File: src/rtl/td4_pkg.sv
// ============================================================================
// Module : td4_pkg
// Brief  : Shared types and constants for the TD4 control unit.
// Rev    : 1.0  initial release
// ============================================================================
`default_nettype none

package td4_pkg;

  typedef enum logic [3:0] {
    OP_ADD_A  = 4'b0000,
    OP_MOV_AB = 4'b0001,
    OP_IN_A   = 4'b0010,
    OP_MOV_A  = 4'b0011,
    OP_MOV_BA = 4'b0100,
    OP_ADD_B  = 4'b0101,
    OP_IN_B   = 4'b0110,
    OP_MOV_B  = 4'b0111,
    OP_OUT_B  = 4'b1001,
    OP_OUT_I  = 4'b1011,
    OP_JNC    = 4'b1110,
    OP_JMP    = 4'b1111
  } opcode_e;

  typedef enum logic [1:0] {
    IDLE  = 2'd0,
    FETCH = 2'd1,
    EXEC  = 2'd2
  } state_e;

  typedef enum logic [1:0] {
    SEL_A    = 2'd0,
    SEL_B    = 2'd1,
    SEL_IN   = 2'd2,
    SEL_ZERO = 2'd3
  } sel_e;

  localparam int LD_A   = 0;
  localparam int LD_B   = 1;
  localparam int LD_OUT = 2;
  localparam int LD_PC  = 3;

endpackage

`default_nettype wire

File: src/rtl/td4_ctrl_if.sv
// ============================================================================
// Module : td4_ctrl_if
// Brief  : Control/datapath bus between the TD4 controller and its datapath.
// Rev    : 1.0  initial release
// ============================================================================
`default_nettype none

interface td4_ctrl_if #(
  parameter int DW = 4
);
  logic [DW+3:0] instr;
  logic          c_alu;
  logic [3:0]    ld;
  logic [1:0]    sel;
  logic [DW-1:0] imm;
  logic          pc_inc;

  modport master (
    input  instr, c_alu,
    output ld, sel, imm, pc_inc
  );

  modport slave (
    output instr, c_alu,
    input  ld, sel, imm, pc_inc
  );
endinterface

`default_nettype wire

File: src/rtl/td4_decode.sv
// ============================================================================
// Module : td4_decode
// Brief  : Combinational instruction decoder (opcode/imm/carry -> controls).
// Rev    : 1.0  initial release
// ============================================================================
`default_nettype none

module td4_decode
  import td4_pkg::*;
#(
  parameter int DW = 4
) (
  input  logic [3:0]    i_op,
  input  logic [DW-1:0] i_imm,
  input  logic          i_carry,
  output logic [3:0]    o_ld,
  output logic [1:0]    o_sel,
  output logic [DW-1:0] o_imm,
  output logic          o_pc_inc
);

  always_comb begin
    o_ld     = '0;
    o_sel    = SEL_A;
    o_imm    = i_imm;
    o_pc_inc = 1'b1;
    case (i_op)
      OP_ADD_A:  o_ld[LD_A] = 1'b1;
      OP_ADD_B:  begin o_sel = SEL_B;    o_ld[LD_B] = 1'b1; end
      OP_MOV_A:  begin o_sel = SEL_ZERO; o_ld[LD_A] = 1'b1; end
      OP_MOV_B:  begin o_sel = SEL_ZERO; o_ld[LD_B] = 1'b1; end
      OP_MOV_AB: begin o_sel = SEL_B;  o_imm = '0; o_ld[LD_A] = 1'b1; end
      OP_MOV_BA: begin o_sel = SEL_A;  o_imm = '0; o_ld[LD_B] = 1'b1; end
      OP_IN_A:   begin o_sel = SEL_IN; o_imm = '0; o_ld[LD_A] = 1'b1; end
      OP_IN_B:   begin o_sel = SEL_IN; o_imm = '0; o_ld[LD_B] = 1'b1; end
      OP_OUT_B:  begin o_sel = SEL_B;  o_imm = '0; o_ld[LD_OUT] = 1'b1; end
      OP_OUT_I:  begin o_sel = SEL_ZERO; o_ld[LD_OUT] = 1'b1; end
      OP_JMP: begin
        o_sel       = SEL_ZERO;
        o_ld[LD_PC] = 1'b1;
        o_pc_inc    = 1'b0;
      end
      // Jump only when no carry; otherwise behaves as a NOP.
      OP_JNC: begin
        if (!i_carry) begin
          o_sel       = SEL_ZERO;
          o_ld[LD_PC] = 1'b1;
          o_pc_inc    = 1'b0;
        end
      end
      default: ;
    endcase
  end

endmodule

`default_nettype wire

File: src/rtl/td4_ctrl.sv
// ============================================================================
// Module : td4_ctrl
// Brief  : TD4 multi-cycle controller: IDLE/FETCH/EXEC FSM, IR and carry flag.
// Rev    : 1.0  initial release
// ============================================================================
`default_nettype none

module td4_ctrl
  import td4_pkg::*;
#(
  parameter int DW = 4
) (
  input  logic              clk,
  input  logic              n_rst,
  input  logic              run,
  input  logic              step,
  output logic              carry,
  output logic              busy,
  td4_ctrl_if.master        bus
);

  state_e        r_state;
  logic [DW+3:0] r_ir;
  logic          r_carry;

  logic [3:0]    w_ld;
  logic [1:0]    w_sel;
  logic [DW-1:0] w_imm;
  logic          w_pc_inc;
  logic          w_exec;

  td4_decode #(.DW(DW)) u_decode (
    .i_op     (r_ir[DW+3:DW]),
    .i_imm    (r_ir[DW-1:0]),
    .i_carry  (r_carry),
    .o_ld     (w_ld),
    .o_sel    (w_sel),
    .o_imm    (w_imm),
    .o_pc_inc (w_pc_inc)
  );

  always_ff @(posedge clk or negedge n_rst) begin
    if (!n_rst) begin
      r_state <= IDLE;
      r_ir    <= '0;
      r_carry <= 1'b0;
    end else begin
      case (r_state)
        IDLE: begin
          if (run || step) r_state <= FETCH;
        end
        FETCH: begin
          r_ir    <= bus.instr;
          r_state <= EXEC;
        end
        EXEC: begin
          r_carry <= bus.c_alu;
          r_state <= run ? FETCH : IDLE;
        end
        default: r_state <= IDLE;
      endcase
    end
  end

  // State resets asynchronously, so the gating drops all enables at once.
  assign w_exec     = (r_state == EXEC);
  assign bus.ld     = w_exec ? w_ld     : '0;
  assign bus.sel    = w_exec ? w_sel    : '0;
  assign bus.imm    = w_exec ? w_imm    : '0;
  assign bus.pc_inc = w_exec ? w_pc_inc : 1'b0;
  assign carry      = r_carry;
  assign busy       = (r_state != IDLE);

endmodule

`default_nettype wire

File: src/flat_wrapper.sv
// flat-port wrapper written by rule: the top's interface ports become plain ports
module td4_ctrl_flat import td4_pkg::*;
#(
  parameter int DW = 4
)
  (clk, n_rst, run, step, carry, busy, bus_instr, bus_c_alu, bus_ld, bus_sel, bus_imm, bus_pc_inc);
  td4_ctrl_if #(.DW(DW)) bus_i ();
  input  logic clk;
  input  logic n_rst;
  input  logic run;
  input  logic step;
  output logic carry;
  output logic busy;
  input wire logic [$bits(bus_i.instr)-1:0] bus_instr;
  input wire logic [$bits(bus_i.c_alu)-1:0] bus_c_alu;
  output wire logic [$bits(bus_i.ld)-1:0] bus_ld;
  output wire logic [$bits(bus_i.sel)-1:0] bus_sel;
  output wire logic [$bits(bus_i.imm)-1:0] bus_imm;
  output wire logic [$bits(bus_i.pc_inc)-1:0] bus_pc_inc;
  assign bus_i.instr = bus_instr;
  assign bus_i.c_alu = bus_c_alu;
  assign bus_ld = bus_i.ld;
  assign bus_sel = bus_i.sel;
  assign bus_imm = bus_i.imm;
  assign bus_pc_inc = bus_i.pc_inc;
  td4_ctrl #(.DW(DW)) u_core (.clk(clk), .n_rst(n_rst), .run(run), .step(step), .carry(carry), .busy(busy), .bus(bus_i));
endmodule
File: config.mk
export PLATFORM = asap7
export DESIGN_NAME = td4_ctrl_flat
export DESIGN_NICKNAME = d
export VERILOG_FILES = /design/src/rtl/td4_pkg.sv /design/src/rtl/td4_ctrl_if.sv /design/src/rtl/td4_decode.sv /design/src/rtl/td4_ctrl.sv /design/src/flat_wrapper.sv
export SDC_FILE = /design/constraint.sdc
export NUM_CORES = 1
export LEC_CHECK = 0
export ABC_AREA = 1
export BUFFER_PORTS_ARGS = -buffer_cell BUFx4_ASAP7_75t_R
export CORE_ASPECT_RATIO = 0.9
export CORE_MARGIN = 1
export CORE_UTILIZATION = 45
export CORNER = TC
export CTS_BUF_LIST = BUFx8_ASAP7_75t_R BUFx16f_ASAP7_75t_R
export DETAILED_ROUTE_END_ITERATION = 10
export GPL_ROUTABILITY_DRIVEN = 0
export PLACE_DENSITY = 0.69
export SLEW_MARGIN = 10
export SYNTH_ARGS = -nofsm -noshare
export SYNTH_HDL_FRONTEND = slang
export SYNTH_HIERARCHICAL = 1
export SYNTH_MINIMUM_KEEP_SIZE = 0
export SYNTH_SLANG_ARGS = --single-unit
File: constraint.sdc
# times in ps, capacitances in fF
create_clock -name clk -period 280 [get_ports clk]
set_clock_uncertainty 10 [all_clocks]
set_input_delay 56 -clock clk [delete_from_list [all_inputs] [get_ports clk]]
set_output_delay 56 -clock clk [all_outputs]
set_load 1 [all_outputs]
After elaboration in Yosys (flattened, before gate mapping)
Index checks and enable logic that the tools add are counted.
{ "totals": {"out_inout_bits": 13, "in_bits": 13, "elab_cells": 45, "ff_bits": 11} }
{ "op_classes": {"n_eq_ne": 14, "reduce_logical": 11, "mux": 17} }
{ "ops": {"columns": ["op", "count"], "rows": [
  ["$eq 4x3->1 const B", 4],
  ["$eq 4x4->1 const B", 4],
  ["$mux 4", 3],
  ["$reduce_or 4->1", 3],
  ["$eq 4x2->1 const B", 2],
  ["$pmux 2 s4", 1],
  ["$mux 1", 7],
  ["$mux 2", 3],
  ["$pmux 2 s3", 1],
  ["$reduce_or 5->1", 1],
  ["$eq 4x1->1 const B", 1],
  ["$logic_not 4->1", 1],
  ["$pmux 1 s2", 2],
  ["$reduce_or 2->1", 2],
  ["$reduce_or 3->1", 1],
  ["$eq 2x1->1 const B", 1],
  ["$eq 2x2->1 const B", 1],
  ["$logic_not 2->1", 1],
  ["$ne 2x1->1 const B", 1],
  ["$reduce_bool 2->1", 1],
  ["$logic_or 1x1->1", 1]
]} }

Depth between registers and ports, before layout
Gate-level depths: netlist of run 1.
{ "depth": {"ltp_word": 4, "mapped_depth": 7, "mapped_depth_nobuf": 6} }

By module
Netlist of run 1, hierarchy kept.
{ "by_module_without_submodules": {"columns": ["mod", "area_per_inst_um2", "seq_area_each_um2", "cells_per_inst", "instances"], "rows": [
  ["td4_ctrl", 12.014, 4.170, 72, 1],
  ["td4_decode", 2.858, 0.000, 30, 1]
]} }

Worst setup path before layout of run 1
OpenSTA, ideal clock, no wires.
{ "synth_path": {"path_type": "register to output", "start": "reg u_core.r_ir[4]", "end": "out bus_imm[0]", "stages_incl_launch_ff": 6, "t_required_ps": 214.0, "setup_slack_ps": 39.2, "t_arrival_ps": 174.8, "n_path_buf": 1, "cell_sequence": "DFFASRHQNx1 INVx1 BUFx6f OR3x2 AOI21x1 AND3x4"} }
{ "synth_between": {"elab_chain_len": 4, "elab_cells_between_ends": 8, "cone_classes": "5 x eq/ne; 2 x mux; 1 x reduce/logical"} }
{ "synth_lines": {"columns": ["element", "line", "rtl"], "rows": [
  ["start: declaration", "td4_ctrl.sv:23", "logic [DW+3:0] r_ir;"],
  ["start signal: assignment", "td4_ctrl.sv:53", "r_ir <= bus.instr;"],
  ["$eq 4x4->1 (tied with other cells)", "td4_decode.sv:27", "case (i_op)"],
  ["$reduce_or 5->1 (no source line) (*)", null, null],
  ["$mux 4 (*)", "td4_decode.sv:27", null],
  ["net u_core.w_imm[0]", "td4_ctrl.sv:28", "logic [DW-1:0] w_imm;"],
  ["$mux 4 (*)", "td4_ctrl.sv:69", "assign bus.imm = w_exec ? w_imm : '0;"],
  ["end: declaration", "flat_wrapper.sv:18", "output wire logic [$bits(bus_i.imm)-1:0] bus_imm;"]
]} }
Mark *: on every way through the listed nets, which the timed path passes. The rest lies on a longest branch.

Worst setup path after layout of run 1
{ "layout_path": {"start": "reg u_core.r_ir[6]", "end": "out bus_imm[3]"} }
The elaborated chain is that of the path after synthesis.

==> results.md, run 1 <==
- The sort of element at the end of the critical path is a primary output.
- The path depth of the worst reg2reg path is 4.
- In the final layout, the multi-input gates occupy 8.14 um2.
- The total wirelength of the detailed-routed design is 248 um.
- The sort of element at the start of the critical path is a register.
- The first global-routing pass estimated 412 um of wire.
- The synthesized netlist devotes 0% of its cell area to XOR and XNOR gates.
- The die area is 60.1 um2.
- The share of the Yosys chip area taken by registers is between 20 and 30%.
- The clock net in this run drives a total of 11 sinks.
- Dividing the detail-routed wire length by the instance count gives around 1.3 um.
- The TritonCTS buffer count is 3.
- The maximum operating frequency is 3370 MHz.
- The final count of negative-setup-slack endpoints is 9.
- The synthesized design contains 11 register bits.
- The ratio of final minimum period to clock period is 106%.
- The type of the tightest min-delay check is in2async.
- After the first detailed-routing iteration, the DRC count stood at 16.
- On the critical path, the stage with the largest delay is an instance of DFFASRHQNx1.
- In this run the number of H-tree levels came out at 1.
- The count of warnings emitted by yosys is 34.
- The synthesized netlist occupies a cell area of 14.9 um2.
- Entering global routing, the biggest net connects 24 pins.
- The die is 7.45 um tall.
- Global routing finished with a remaining overflow of 0.
- The synthesized netlist contains 21 unique library cells.
- The checks that failed: negative setup slack.
- The half-perimeter wire length after placement is 184 um.
- Row generation in the floorplan step produced 19 rows.
- Port buffering added 25 buffers.
- Once routing completed, OpenROAD measured the worst setup slack at -16.5 ps.
- In the global route stage, overall resource usage came out at 5.33%.
- Synthesis produced ~100 cells.
- Power spread over the standard cell area amounts to 18400 nW/um2.
- The buffer type at the clock tree root is BUFx8.
- The longest clock path from root to sink contains 2 buffers.
- In this run the static leakage power is between 0.015 and 0.02 uW.
- The largest single stage delay on the critical path is 57 ps.
- The maximum fanout along the worst path is 8.
- The number of global-route vias before repair is 954.
- The initial standard-cell utilization of the core is between 40% and 50%.
- The count of filler cells inserted in the layout is 163.
- The worst relative slew slack is 82.5%.
- The critical path buffer and inverter count is 2.
- For the worst-skew pair, the clock arrives at the later sink with an insertion delay of 42 ps.
- The instance area at placement is about 18 um2.
- In this run the mean area of a mapped cell was about 0.15 um2.
- The detailed-router iteration count before antenna repair is 2.
- The number of failing hold endpoints at the final stage came to 0.
- Summing the areas of all fa, ha and maj instances in the mapped netlist gives 0% of the synthesized area.
- Once layout is complete, the utilization of the core stands at 66.4%.
- Of the total synthesized cell area, the portion taken by AND, OR, NAND and NOR gates is 40.4%.
- The fraction of post-synthesis cell area in the top cell type by area is 28.0%.
- The total vias in the final route is between 900 and 1000.
- Registers take 4.17 um2.
- For the pin with the worst max-slew slack, the measured transition is 55.9 ps.
- By area, the combinational part of the netlist is dominated by simple AND/OR/NAND/NOR gates.
- The setup path with the least slack is of type reg2out.
- The count of pins over their slew limit is 0.
- The vias per cell is ~5.2.
- Of all flip-flops after synthesis, the portion carrying an async set or reset was 100%.
- The tool flagged a number of max-cap violations equal to 0.
- The share of post-route cells with drive strength above 1 is between 50% and 60%.
- The compound-gate portion of the synthesized area is between 10 and 15%.
- The data required time at the worst endpoint is approximately 210 ps.
- For this run, the leading register cell type out of synthesis is DFFASRHQNx1.
- By area the synthesized netlist is led by DFFASRHQNx1 28%, AND3x4 14%, NAND3x1 9.7%.
- VDD sags by at most 3.86 mV.
- In this run the horizontal extent of the chip is 8.06 um.
- The number of I/O pins is 26.
- In the post-synthesis netlist, the cell with the most instances is INVx1.
- The commonest cells after synthesis are 19 x INVx1, 11 x DFFASRHQNx1, 10 x AND3x4.
- The area of the core is 30.7 um2.
- The worst path in the final design needs a cycle of 297 ps, including I/O delays and setup.
- The final layout contains 164 nets.
- The post-route DRC violation count is 0.
- After clock tree synthesis, the clock-pin slew on the worst setup and hold paths is 12 ps.
- The flow ran to the end, but the final reports show violations.
- TritonCTS built the clock tree.
- The biggest area contributor in the post-synthesis netlist is DFFASRHQNx1.
- Setup repair after global routing could not meet its margin everywhere.
- The number of cells on the critical path is 5.
- The repair_antennas step left the layout with diodes totalling 0.
- The signal on the critical path passes through INVx2 -> OR3x2 -> AOI21x1 -> AND3x2 -> BUFx6f.
- The total power after layout is ~380 uW.
- The remaining antenna violation count after routing is 0.
- The kind of cell with the highest combined delay on the critical path is simple AND/OR/NAND/NOR gates.
- The data arrival time of the critical path is 231 ps.
- With fillers left out, the area of the finished cells amounts to 20.4 um2.
- The area growth from synthesis to layout is 37.3%.
[through the flow]
stage / setup slack (ps) / cells / hold slack (ps) / TNS (ps)
after global placement: 12.0 / 172 / 50.6 / 0
after floorplan: 39.2 / 112 / 24.8 / 0
final: -16.5 / 188 / 5.39 / -93.5
after global routing: -21.5 / 188 / 5.47 / -140
after detailed placement: 11.5 / 172 / 50.6 / 0
after CTS: -17.0 / 182 / 5.35 / -94.9
[worst paths after layout]
| path | to | slack [ps] | from |
|---|---|---|---|
| min in group clk | u_core/r_state[0] | 32 | run |
| min | u_core/r_ir[5] | 5 | n_rst |
| max | bus_imm[3] | -17 | u_core/r_ir[6] |
| max in group asynchronous | u_core/r_ir[3] | 243 | n_rst |
| max reg2reg | u_core/r_ir[1] | 88 | u_core/r_state[1] |
| min reg2reg | u_core/r_ir[3] | 58 | u_core/r_ir[3] |
[placed cells by master (no fill, tap or decap)]
cell,instances
OAI22x1,1
INVx4,1
NAND2x1,5
OAI21x1,9
NOR2x2,1
INVx2,8
BUFx8,3
BUFx6f,13
NOR2x1,4
AND3x2,2
DFFASRHQNx1,11
BUFx3,15
OR3x2,1
AND2x4,1
AOI211x1,1
BUFx4f,1
NAND3x1,9
AND3x4,10
AOI21x1,6
BUFx4,14
AND3x1,2
INVx1,13
TIEHIx1,11
NAND2x2,7
INVx6,1
[per-layer routing]
layer	GRT usage, %	vias to the layer above	wire (um)
M7	0	-	0
M6	0	0	0
M5	2.14	0	11
M4	2.30	14	17
M3	11.1	41	128
M2	10.5	515	90
M1	-	401	-
[area by class of cell]
cell class,instances,area share [%]
tie cells,11,2.36
flip-flops and latches,11,20.4
clock inverters,1,0.214
well taps,38,5.43
repair buffers,43,23.3
multi-input cells,59,39.9
inverters,22,5.86
clock buffers,3,2.57
[registers in the layout, summed over array words and instances (netlist names)]
register and count:
u_core/carry 1, u_core/r_state 2, u_core/r_ir 8
[kinds of logic (layout without fill, tap and decap cells)]
kind of cell	Yosys count	after routing
AND/OR/NAND/NOR	42	42
buffers and inverters	31	69
AO/OA/AOI/OAI	17	17
flip-flops	11	11
other	1	11
[power by group]
group	switching [uW]	internal, uW	leakage [uW]
logic	132	112	0.0155
clock network	17.3	36.9	0.000742
registers	8.52	69.9	0.00188
total	157	218	0.0181
[worst reg2reg max path, delay by kind of cell, from the launching register on]
kind / cells / stage delay (ps)
flip-flops: 1 / 71
AND/OR/NAND/NOR: 1 / 15
buffers and inverters: 2 / 66
AO/OA/AOI/OAI: 1 / 14
[timing repair]
item,4_1_cts,5_1_grt
pin swaps,4,5
endpoints found under the setup margin,11,11
gates resized for setup,28,5
endpoints found under the hold margin,0,0
setup buffers,6,7
cloned,0,0
hold buffers,0,0
(Power assumes the default switching activity.)
==> inputs of run 2 (changes only) <==
--- a/config.mk
+++ b/config.mk
@@ -5,7 +5,6 @@
 export SDC_FILE = /design/constraint.sdc
 export NUM_CORES = 1
 export LEC_CHECK = 0
-export ABC_AREA = 1
 export BUFFER_PORTS_ARGS = -buffer_cell BUFx4_ASAP7_75t_R
 export CORE_ASPECT_RATIO = 0.9
 export CORE_MARGIN = 1
@@ -14,7 +13,7 @@
 export CTS_BUF_LIST = BUFx8_ASAP7_75t_R BUFx16f_ASAP7_75t_R
 export DETAILED_ROUTE_END_ITERATION = 10
 export GPL_ROUTABILITY_DRIVEN = 0
-export PLACE_DENSITY = 0.69
+export PLACE_DENSITY = 0.73
 export SLEW_MARGIN = 10
 export SYNTH_ARGS = -nofsm -noshare
 export SYNTH_HDL_FRONTEND = slang
==> run 2 against run 1 <==
Critical path type unchanged; hold slack worse by 0.96 ps; fmax down 1.4%; the flow still finishes with violations (negative setup slack); synthesized cell count down 20%; global-route usage up 0.59 points; clock power down 0.7%; via count down 13%.
==> results.md, run 2 <==
- Among all cell types in the netlist, the one instantiated most often is AND3x1.
- The total overflow left after global routing is 0.
- Counting flops with an async set or reset pin after synthesis yields a share of 100%.
- The tightest min-delay check is of the in2async type.
- The number of flip-flops in the largest register is 8.
- The repair_antennas step left the layout with diodes totalling 0.
- At the worst endpoint, the required time is 214 ps.
- For this run, the register share of the synthesized area comes to 41.1%.
- CTS built an H-tree with a depth of 1.
- The clock-pin slew of the registers on the worst-case setup and hold paths is 11 ps.
- The end of the worst register-to-register path is u_core/r_ir[2].
- Sorting the synthesized cells by area gives the leading types as DFFASRHQNx1 41%, AND3x1 17%, AO21x2 8.0%.
- For flop-to-flop paths, the worst setup slack is 93 ps.
- Counting instances in the post-synthesis netlist gives the leading cell types as 20 x AND3x1, 12 x INVx1, 11 x DFFASRHQNx1.
- The number of global-route vias before repair came to 808.
- The sort of element at the end of the critical path is a primary output.
- Counting every sink on the clock net gives 11.
- The most used flip-flop cell after synthesis is DFFASRHQNx1.
- The first global-routing pass estimated 338 um of wire.
- The run finished, with violations left.
- Counting flops and latches in the post-synthesis netlist gives 11.
- The instance area at placement is 14.1 um2.
- The clock tree from TritonCTS is done.
- The net count of the finished layout is 143.
- In this run the static leakage power is 0.0132 uW.
- The violation count after the first detailed-routing iteration is 10.
- The library cells used most frequently in the layout, excluding fill and tap cells, are 20 x AND3x1, 14 x BUFx4, 11 x BUFx4f, 11 x DFFASRHQNx1, 11 x TIEHIx1.
- Synthesis produced 82 cells.
- The post-route DRC violation count is 0.
- Setup repair after global routing could not meet its margin everywhere.
- The startpoint of the worst-slack reg-to-reg timing path is u_core/r_state[1].
- The M2 demand-to-capacity share in global routing is 12.1%.
- The transition time at the pin with the least slew margin is about 53 ps.
- The number of failing hold endpoints at the final stage came to 0.
- The ratio of final minimum period to clock period is 107%.
- Along the worst path, the maximum fanout reaches 5.
- In this run the most used layer during global routing was M2.
- For this run, the top clock speed supported by timing is between 3000 and 4000 MHz.
- The worst pin sits at a relative slew slack of a little over four fifths.
- The M4 usage in global routing is 2.27%.
- Summing over every cut layer, the via total after detailed routing is 846.
- The count of buffers added on input and output ports is 25.
- The most frequent standard cell in the layout excluding fill and tap cells is AND3x1.
- The die area is 45.6 um2.
- Across all setup checks in the final design, the least slack found is -20.8 ps.
- The buffer type at the clock tree root is BUFx8.
- After legalization and detailed placement, the total HPWL measured 153 um.
- 26 I/O pins were placed.
- The kind of critical path is reg2out.
- The die is between 7 and 8 um wide.
- The final count of negative-setup-slack endpoints is 8.
- The fraction of post-synthesis cell area in the top cell type by area is between 40% and 50%.
- The global-route usage over all layers is approximately 5.9%.
- The area of the mapped netlist is 10.1 um2.
- The final reports fail on negative setup slack.
- Once layout is done, the placed cells without fillers occupy between 15 and 20 um2.
- The count of pins over their slew limit came to 0.
- The mean area per synthesized cell is approximately 0.12 um2.
- The M3 routing resource usage after global routing is a little over a tenth.
- u_core/r_ir holds more flip-flops than any other register.
- The combined area of the multi-input logic cells is 4.96 um2.
- The initial standard-cell utilization of the core is 47.3%.
- The number of cells on the worst reg-to-reg path is 3.
- The area taken by flip-flops and latches is 4.17 um2.
- The maximum VDD drop is about 7.1 mV.
- For the worst setup path, the data arrival time is 235 ps.
- Dividing total power by cell area gives a power density of about 19000 nW/um2.
- The die is 6.51 um tall.
- The detailed-router iteration count before antenna repair is 2.
- The worst setup path is launched from a register.
- The core region is 21.5 um2.
- The tool flagged a number of max-cap violations equal to 0.
- The vias per cell is 5.25.
- Summed over all instances, the cell type with the most area after synthesis is DFFASRHQNx1.
- Relative to the synthesized area, the layout overhead comes to 54.2%.
- The count of warnings emitted by yosys is 34.
- The setup TNS is -116 ps.
- The count of filler cells inserted in the layout is around 150.
- For the finished layout, the period the worst path requires is 301 ps.
- The number of standard-cell rows in the floorplan is 16.
- The clock passes through at most 2 buffers.
- The total wirelength of the detailed-routed design is 194 um.
- Of the cells placed in the final design, the portion with a size suffix greater than 1 is about half.
- The netlist uses 21 different library cells.
- In this run the remaining antenna-violating nets after routing total 0.
- The final instance count without filler cells is 161.
- In this run, placement finished with an instance count of 150.
- The clock latency reported for the late side of the worst-skew pair is 42 ps.
- The TritonCTS buffer count is 3.
- Dividing the detail-routed wire length by the instance count gives 1.20 um.
- The pin count of the biggest net entering global routing is 13.
- The total of hold buffers inserted after clock tree synthesis is 0.
[run 2: stage by stage]
step	total power, uW	utilization [%]	setup slack, ps	hold WS [ps]
after floorplan	188	-	41.6	24.8
after global placement	220	65.8	16.3	50.0
after detailed placement	222	65.8	12.3	50.1
after CTS	292	71.3	-18.1	4.66
after global routing	314	72.9	-27.5	4.08
final	302	72.9	-20.8	4.43
[run 2: routing by layer]
metal	wire, um	vias to the layer above
M7	0	-
M6	0	0
M5	13	0
M4	14	14
M3	88	37
M2	78	444
M1	-	351
[run 2: cell type report]
type	count	share of cell area (%)
well taps	32	5.96
flip-flops and latches	11	26.7
clock buffers	3	3.36
repair buffers	36	23.9
clock inverters	1	0.280
inverters	15	5.13
multi-input cells	52	31.7
tie cells	11	3.08
[run 2: logic make-up after synthesis]
logic type | after synthesis | synth area share [%]
other | 1 | 0.431
AO/OA/AOI/OAI | 14 | 14.4
flip-flops | 11 | 41.1
buffers and inverters | 18 | 10.2
AND/OR/NAND/NOR | 38 | 33.9
[run 2: worst max path at each step]
| stage | startpoint | endpoint | slack [ps] | depth (start not counted) |
|---|---|---|---|---|
| floorplan | u_core/r_ir[7] | bus_ld[3] | 42 | 5 |
| global placement | u_core/r_ir[6] | bus_imm[0] | 16 | 6 |
| finish | u_core/r_ir[6] | bus_imm[3] | -21 | 6 |
| global route | u_core/r_ir[6] | bus_imm[0] | -28 | 6 |
| CTS | u_core/r_ir[6] | bus_imm[0] | -18 | 6 |
| detailed placement | u_core/r_ir[6] | bus_imm[3] | 12 | 6 |
[run 2: timing repair]
action / 4_1_cts / 5_1_grt
endpoints found under the setup margin: 9 / 10
resized for setup: 15 / 3
gates cloned: 0 / 0
pin swaps: 10 / 4
setup buffers: 4 / 3
hold endpoints to repair: 0 / 0
[run 2: critical path, stage by stage (launching register included)]
cell	delay [ps]
DFFASRHQNx1	57
INVx2	19
NOR2x1	14
OR3x1	25
AND3x2	31
AND3x1	27
BUFx4f	18
[run 2: report_power, final]
| group | leakage [uW] | internal [uW] | switching, uW | total, uW |
|---|---|---|---|---|
| Combinational | 0.0106 | 91.6 | 79.4 | 171 |
| Sequential | 0.00190 | 69.3 | 7.86 | 77.2 |
| Clock | 0.000742 | 36.9 | 17.0 | 53.8 |
==> inputs of run 3 (changes only) <==
--- a/config.mk
+++ b/config.mk
@@ -13,10 +13,9 @@
 export CTS_BUF_LIST = BUFx8_ASAP7_75t_R BUFx16f_ASAP7_75t_R
 export DETAILED_ROUTE_END_ITERATION = 10
 export GPL_ROUTABILITY_DRIVEN = 0
-export PLACE_DENSITY = 0.73
+export PLACE_DENSITY = 0.79
 export SLEW_MARGIN = 10
 export SYNTH_ARGS = -nofsm -noshare
 export SYNTH_HDL_FRONTEND = slang
-export SYNTH_HIERARCHICAL = 1
-export SYNTH_MINIMUM_KEEP_SIZE = 0
 export SYNTH_SLANG_ARGS = --single-unit
+export TNS_END_PERCENT = 30
==> run 3 against run 2 <==
The run still ends with negative setup slack unresolved; largest cell class unchanged; sequential power increased by 8.8%; sequential share of layout area is 2.9 points higher; combinational power down 33%.
==> results.md, run 3 <==
- The flow ran to the end, but the final reports show violations.
- The final reports fail on negative setup slack.
- In this run the most used layer during global routing was M2.
- The mapped netlist covers 9.14 um2.
- The count of cells in the finished layout, fillers not included, comes to 140.
- For this run, the number of Yosys warnings is 1.
- In this run, CTS created clock tree buffers numbering 3.
- The M3 routing resource usage after global routing is 9.35%.
- The max-cap check violation count is 0.
- Once placement completed, the tool counted placed cells totaling 134.
- The area growth from synthesis to layout is 54.4%.
- The clock-pin slew of the registers on the worst-case setup and hold paths is around 12 ps.
- Leaving out fill and tap cells, the most frequent cell in the layout is BUFx4.
- The share of total power dissipated in sequential elements is 33.4%.
- The library cells used most frequently in the layout, excluding fill and tap cells, are 17 x BUFx4, 12 x AND3x1, 11 x AO21x1, 11 x DFFASRHQNx1, 11 x TIEHIx1.
- The die area is ~42 um2.
- Averaged over all synthesized cells, the footprint is 0.134 um2.
- The chip width is 6.75 um.
- The buffer levels on the longest clock path is 2.
- The total of flip-flops plus latches after synthesis is 11.
- In the post-synthesis netlist, the biggest area contributors are DFFASRHQNx1 46%, AND3x1 11%, AO21x1 11%.
- Buffers inserted to repair hold after CTS numbered 0.
- The post-route netlist has between 40% and 50% of its cells at a drive strength greater than 1.
- The number of cells produced by synthesis is 68.
- The final setup slack of the worst path is -10.2 ps.
- The data required time at the worst endpoint is 214 ps.
- In this run the static leakage power is 0.0120 uW.
- The aggregate global routing overflow is 0.
- The remaining antenna violation count after routing is 0.
- The clock latency reported for the late side of the worst-skew pair is 42 ps.
- Subtracting the final worst setup slack from the clock period gives between 200 and 300 ps.
- The combinational fraction of design power is 45.4%.
- Before antenna repair, the detailed router went through 4 iterations.
- Counting every sink on the clock net gives 11.
- The worst relative slew slack is 84.1%.
- The floorplan has 15 rows.
- Yosys instantiated no cell more often than AND3x1.
- Summed over all nets, the switching power comes to approximately 85 uW.
- The commonest cells after synthesis are 12 x AND3x1, 11 x AO21x1, 11 x DFFASRHQNx1.
- The internal cell power is 166 uW.
- The register with the most flip-flops in the layout has 8 of them.
- For this configuration, the core starts out at a cell density of 48.0%.
- After detailed routing, the number of remaining DRC violations is 0.
- The number of cells on the worst reg-to-reg path is 4.
- The pin count of the biggest net entering global routing is 12.
- At the pin with the least slew margin, the transition time is about 51 ps.
- Setup repair after global routing could not meet its margin everywhere.
- The wire-length estimate of the detail-placed layout is ~140 um.
- The data arrival time of the critical path is 224 ps.
- The maximum fanout along the worst path is 5.
- The maximum VDD drop is 4.75 mV.
- For this run, the top clock speed supported by timing is 3450 MHz.
- The clock tree from TritonCTS is done.
- Setup slack on the worst reg-to-reg path comes out at roughly 88 ps.
- The wire length per cell is around 1.3 um.
- The end of the worst register-to-register path is u_core.r_ir[3].
- Ranked by flip-flop count, first place goes to u_core.r_ir.
- The type of the tightest min-delay check is in2async.
- The core region is approximately 19 um2.
- The total wirelength of the detailed-routed design is 180 um.
- Power comes to 251 uW.
- The cell area after layout is approximately 14 um2.
- The power density normalized to cell area is 17800 nW/um2.
- The final count of negative-setup-slack endpoints is 7.
- Detailed routing inserted a total of about 750 vias.
- The setup TNS is -48.2 ps.
- The M4 usage in global routing is 1.86%.
- The number of I/O port buffers is 25.
- The proportion of total power due to net switching is 33.7%.
- The async set-reset flop share out of synthesis is 100%.
- The clock network is responsible for about a fifth of the overall power.
- The violation count after the first detailed-routing iteration is 12.
- The wire length of the first global-routing pass is 303 um.
- The critical path in this run is classified as reg2out.
- The number of global-route vias before repair is 687.
- 0 antenna diodes ended up in the layout.
- In the global route stage, M2 resource usage came out at 13.5%.
- The sort of element at the start of the critical path is a register.
- 26 I/O pins were placed.
- The number of nets in the layout is about 120.
- The worst setup path is captured at a primary output.
- The filler cells instantiated in the layout total 90.
- Summed over its instances, the top area cell type makes up 45.6% of the synthesized netlist area.
- The deepest level of the CTS H-tree is 1.
- Dividing the final minimum period by the clock period gives 104%.
- OpenSTA, run right after detailed placement, puts the worst setup slack at 22.0 ps.
- Global routing used 5.69% of the available tracks.
- The count of pins over their slew limit came to 0.
- The synthesized netlist contains 19 unique library cells.
- After detailed placement, the total cell area comes to between 10 and 15 um2.
- The worst register-to-register path begins at u_core.r_state[0].
- The number of failing hold endpoints at the final stage is 0.
- Using the TritonRoute via totals, the vias-per-cell ratio works out to roughly 5.4.
- The vertical die dimension is 6.28 um.
- The biggest area contributor in the post-synthesis netlist is DFFASRHQNx1.
- The buffer type at the clock tree root is BUFx8.
- The primary flip-flop cell chosen by synthesis mapping is DFFASRHQNx1.
- After synthesis, flip-flops and latches occupy a little under half of the total area.
-- run 3: how the worst max path moves through the flow --
| stage | startpoint | slack [ps] | depth (start not counted) | endpoint |
|---|---|---|---|---|
| after global routing | u_core.r_ir[6] | -14 | 4 | bus_imm[3] |
| after floorplan | u_core.r_ir[6] | 55 | 3 | bus_imm[0] |
| after detailed placement | u_core.r_ir[6] | 22 | 4 | bus_imm[3] |
| final | u_core.r_ir[6] | -10 | 4 | bus_imm[3] |
| after global placement | u_core.r_ir[6] | 21 | 4 | bus_imm[3] |
| after CTS | u_core.r_ir[6] | -11 | 4 | bus_imm[3] |
-- run 3: final cells by class --
cell class,count,area [um2],area share [%]
multi-input combinational,43,4.24,30.1
sequential,11,4.17,29.5
timing repair buffer,29,3.16,22.4
tap,30,0.875,6.20
inverter,12,0.612,4.34
clock buffer,3,0.525,3.72
tie,11,0.481,3.41
clock inverter,1,0.0437,0.310
-- run 3: logic make-up (layout without fill, tap and decap cells) --
group	Yosys count	count (layout)	synth area share, %
and+or+nand+nor	30	30	32.7
AOI/OAI and AO/OA	13	13	13.7
buffers and inverters	13	45	7.50
DFF	11	11	45.6
other	1	11	0.478
-- run 3: timing repair --
action / 4_1_cts / 5_1_grt
pin swaps: 11 / 4
gates resized for setup: 14 / 0
cloned: 0 / 0
endpoints found under the setup margin: 8 / 9
setup buffers: 2 / 0
-- run 3: worst max-delay path: stages (launching register included) --
cell         delay (ps)
DFFASRHQNx1          75
AND2x2               31
OR3x2                37
AND4x2               22
BUFx6f               16
-- run 3: metrics by stage --
stage	utilization (%)	hold slack [ps]
2_1_floorplan	-	24.8
3_3_place_gp	68.8	50.1
3_5_place_dp	68.8	50.0
4_1_cts	74.2	4.32
5_1_grt	74.2	4.64
6_report	74.2	3.73
-- run 3: power by group through the flow --
stage / logic, uW / registers, uW / clock network, uW
final: 114 / 84.0 / 53.2
after global routing: 120 / 85.1 / 55.7
after CTS: 114 / 84.1 / 54.0
after detailed placement: 104 / 85.9 / 0
after global placement: 104 / 85.6 / 0
after floorplan: 72.3 / 85.9 / 0
-- run 3: per-layer routing --
metal	vias up	wire (um)
M1	304	-
M2	377	69
M3	59	75
M4	14	22
M5	0	12
M6	0	0
M7	-	0
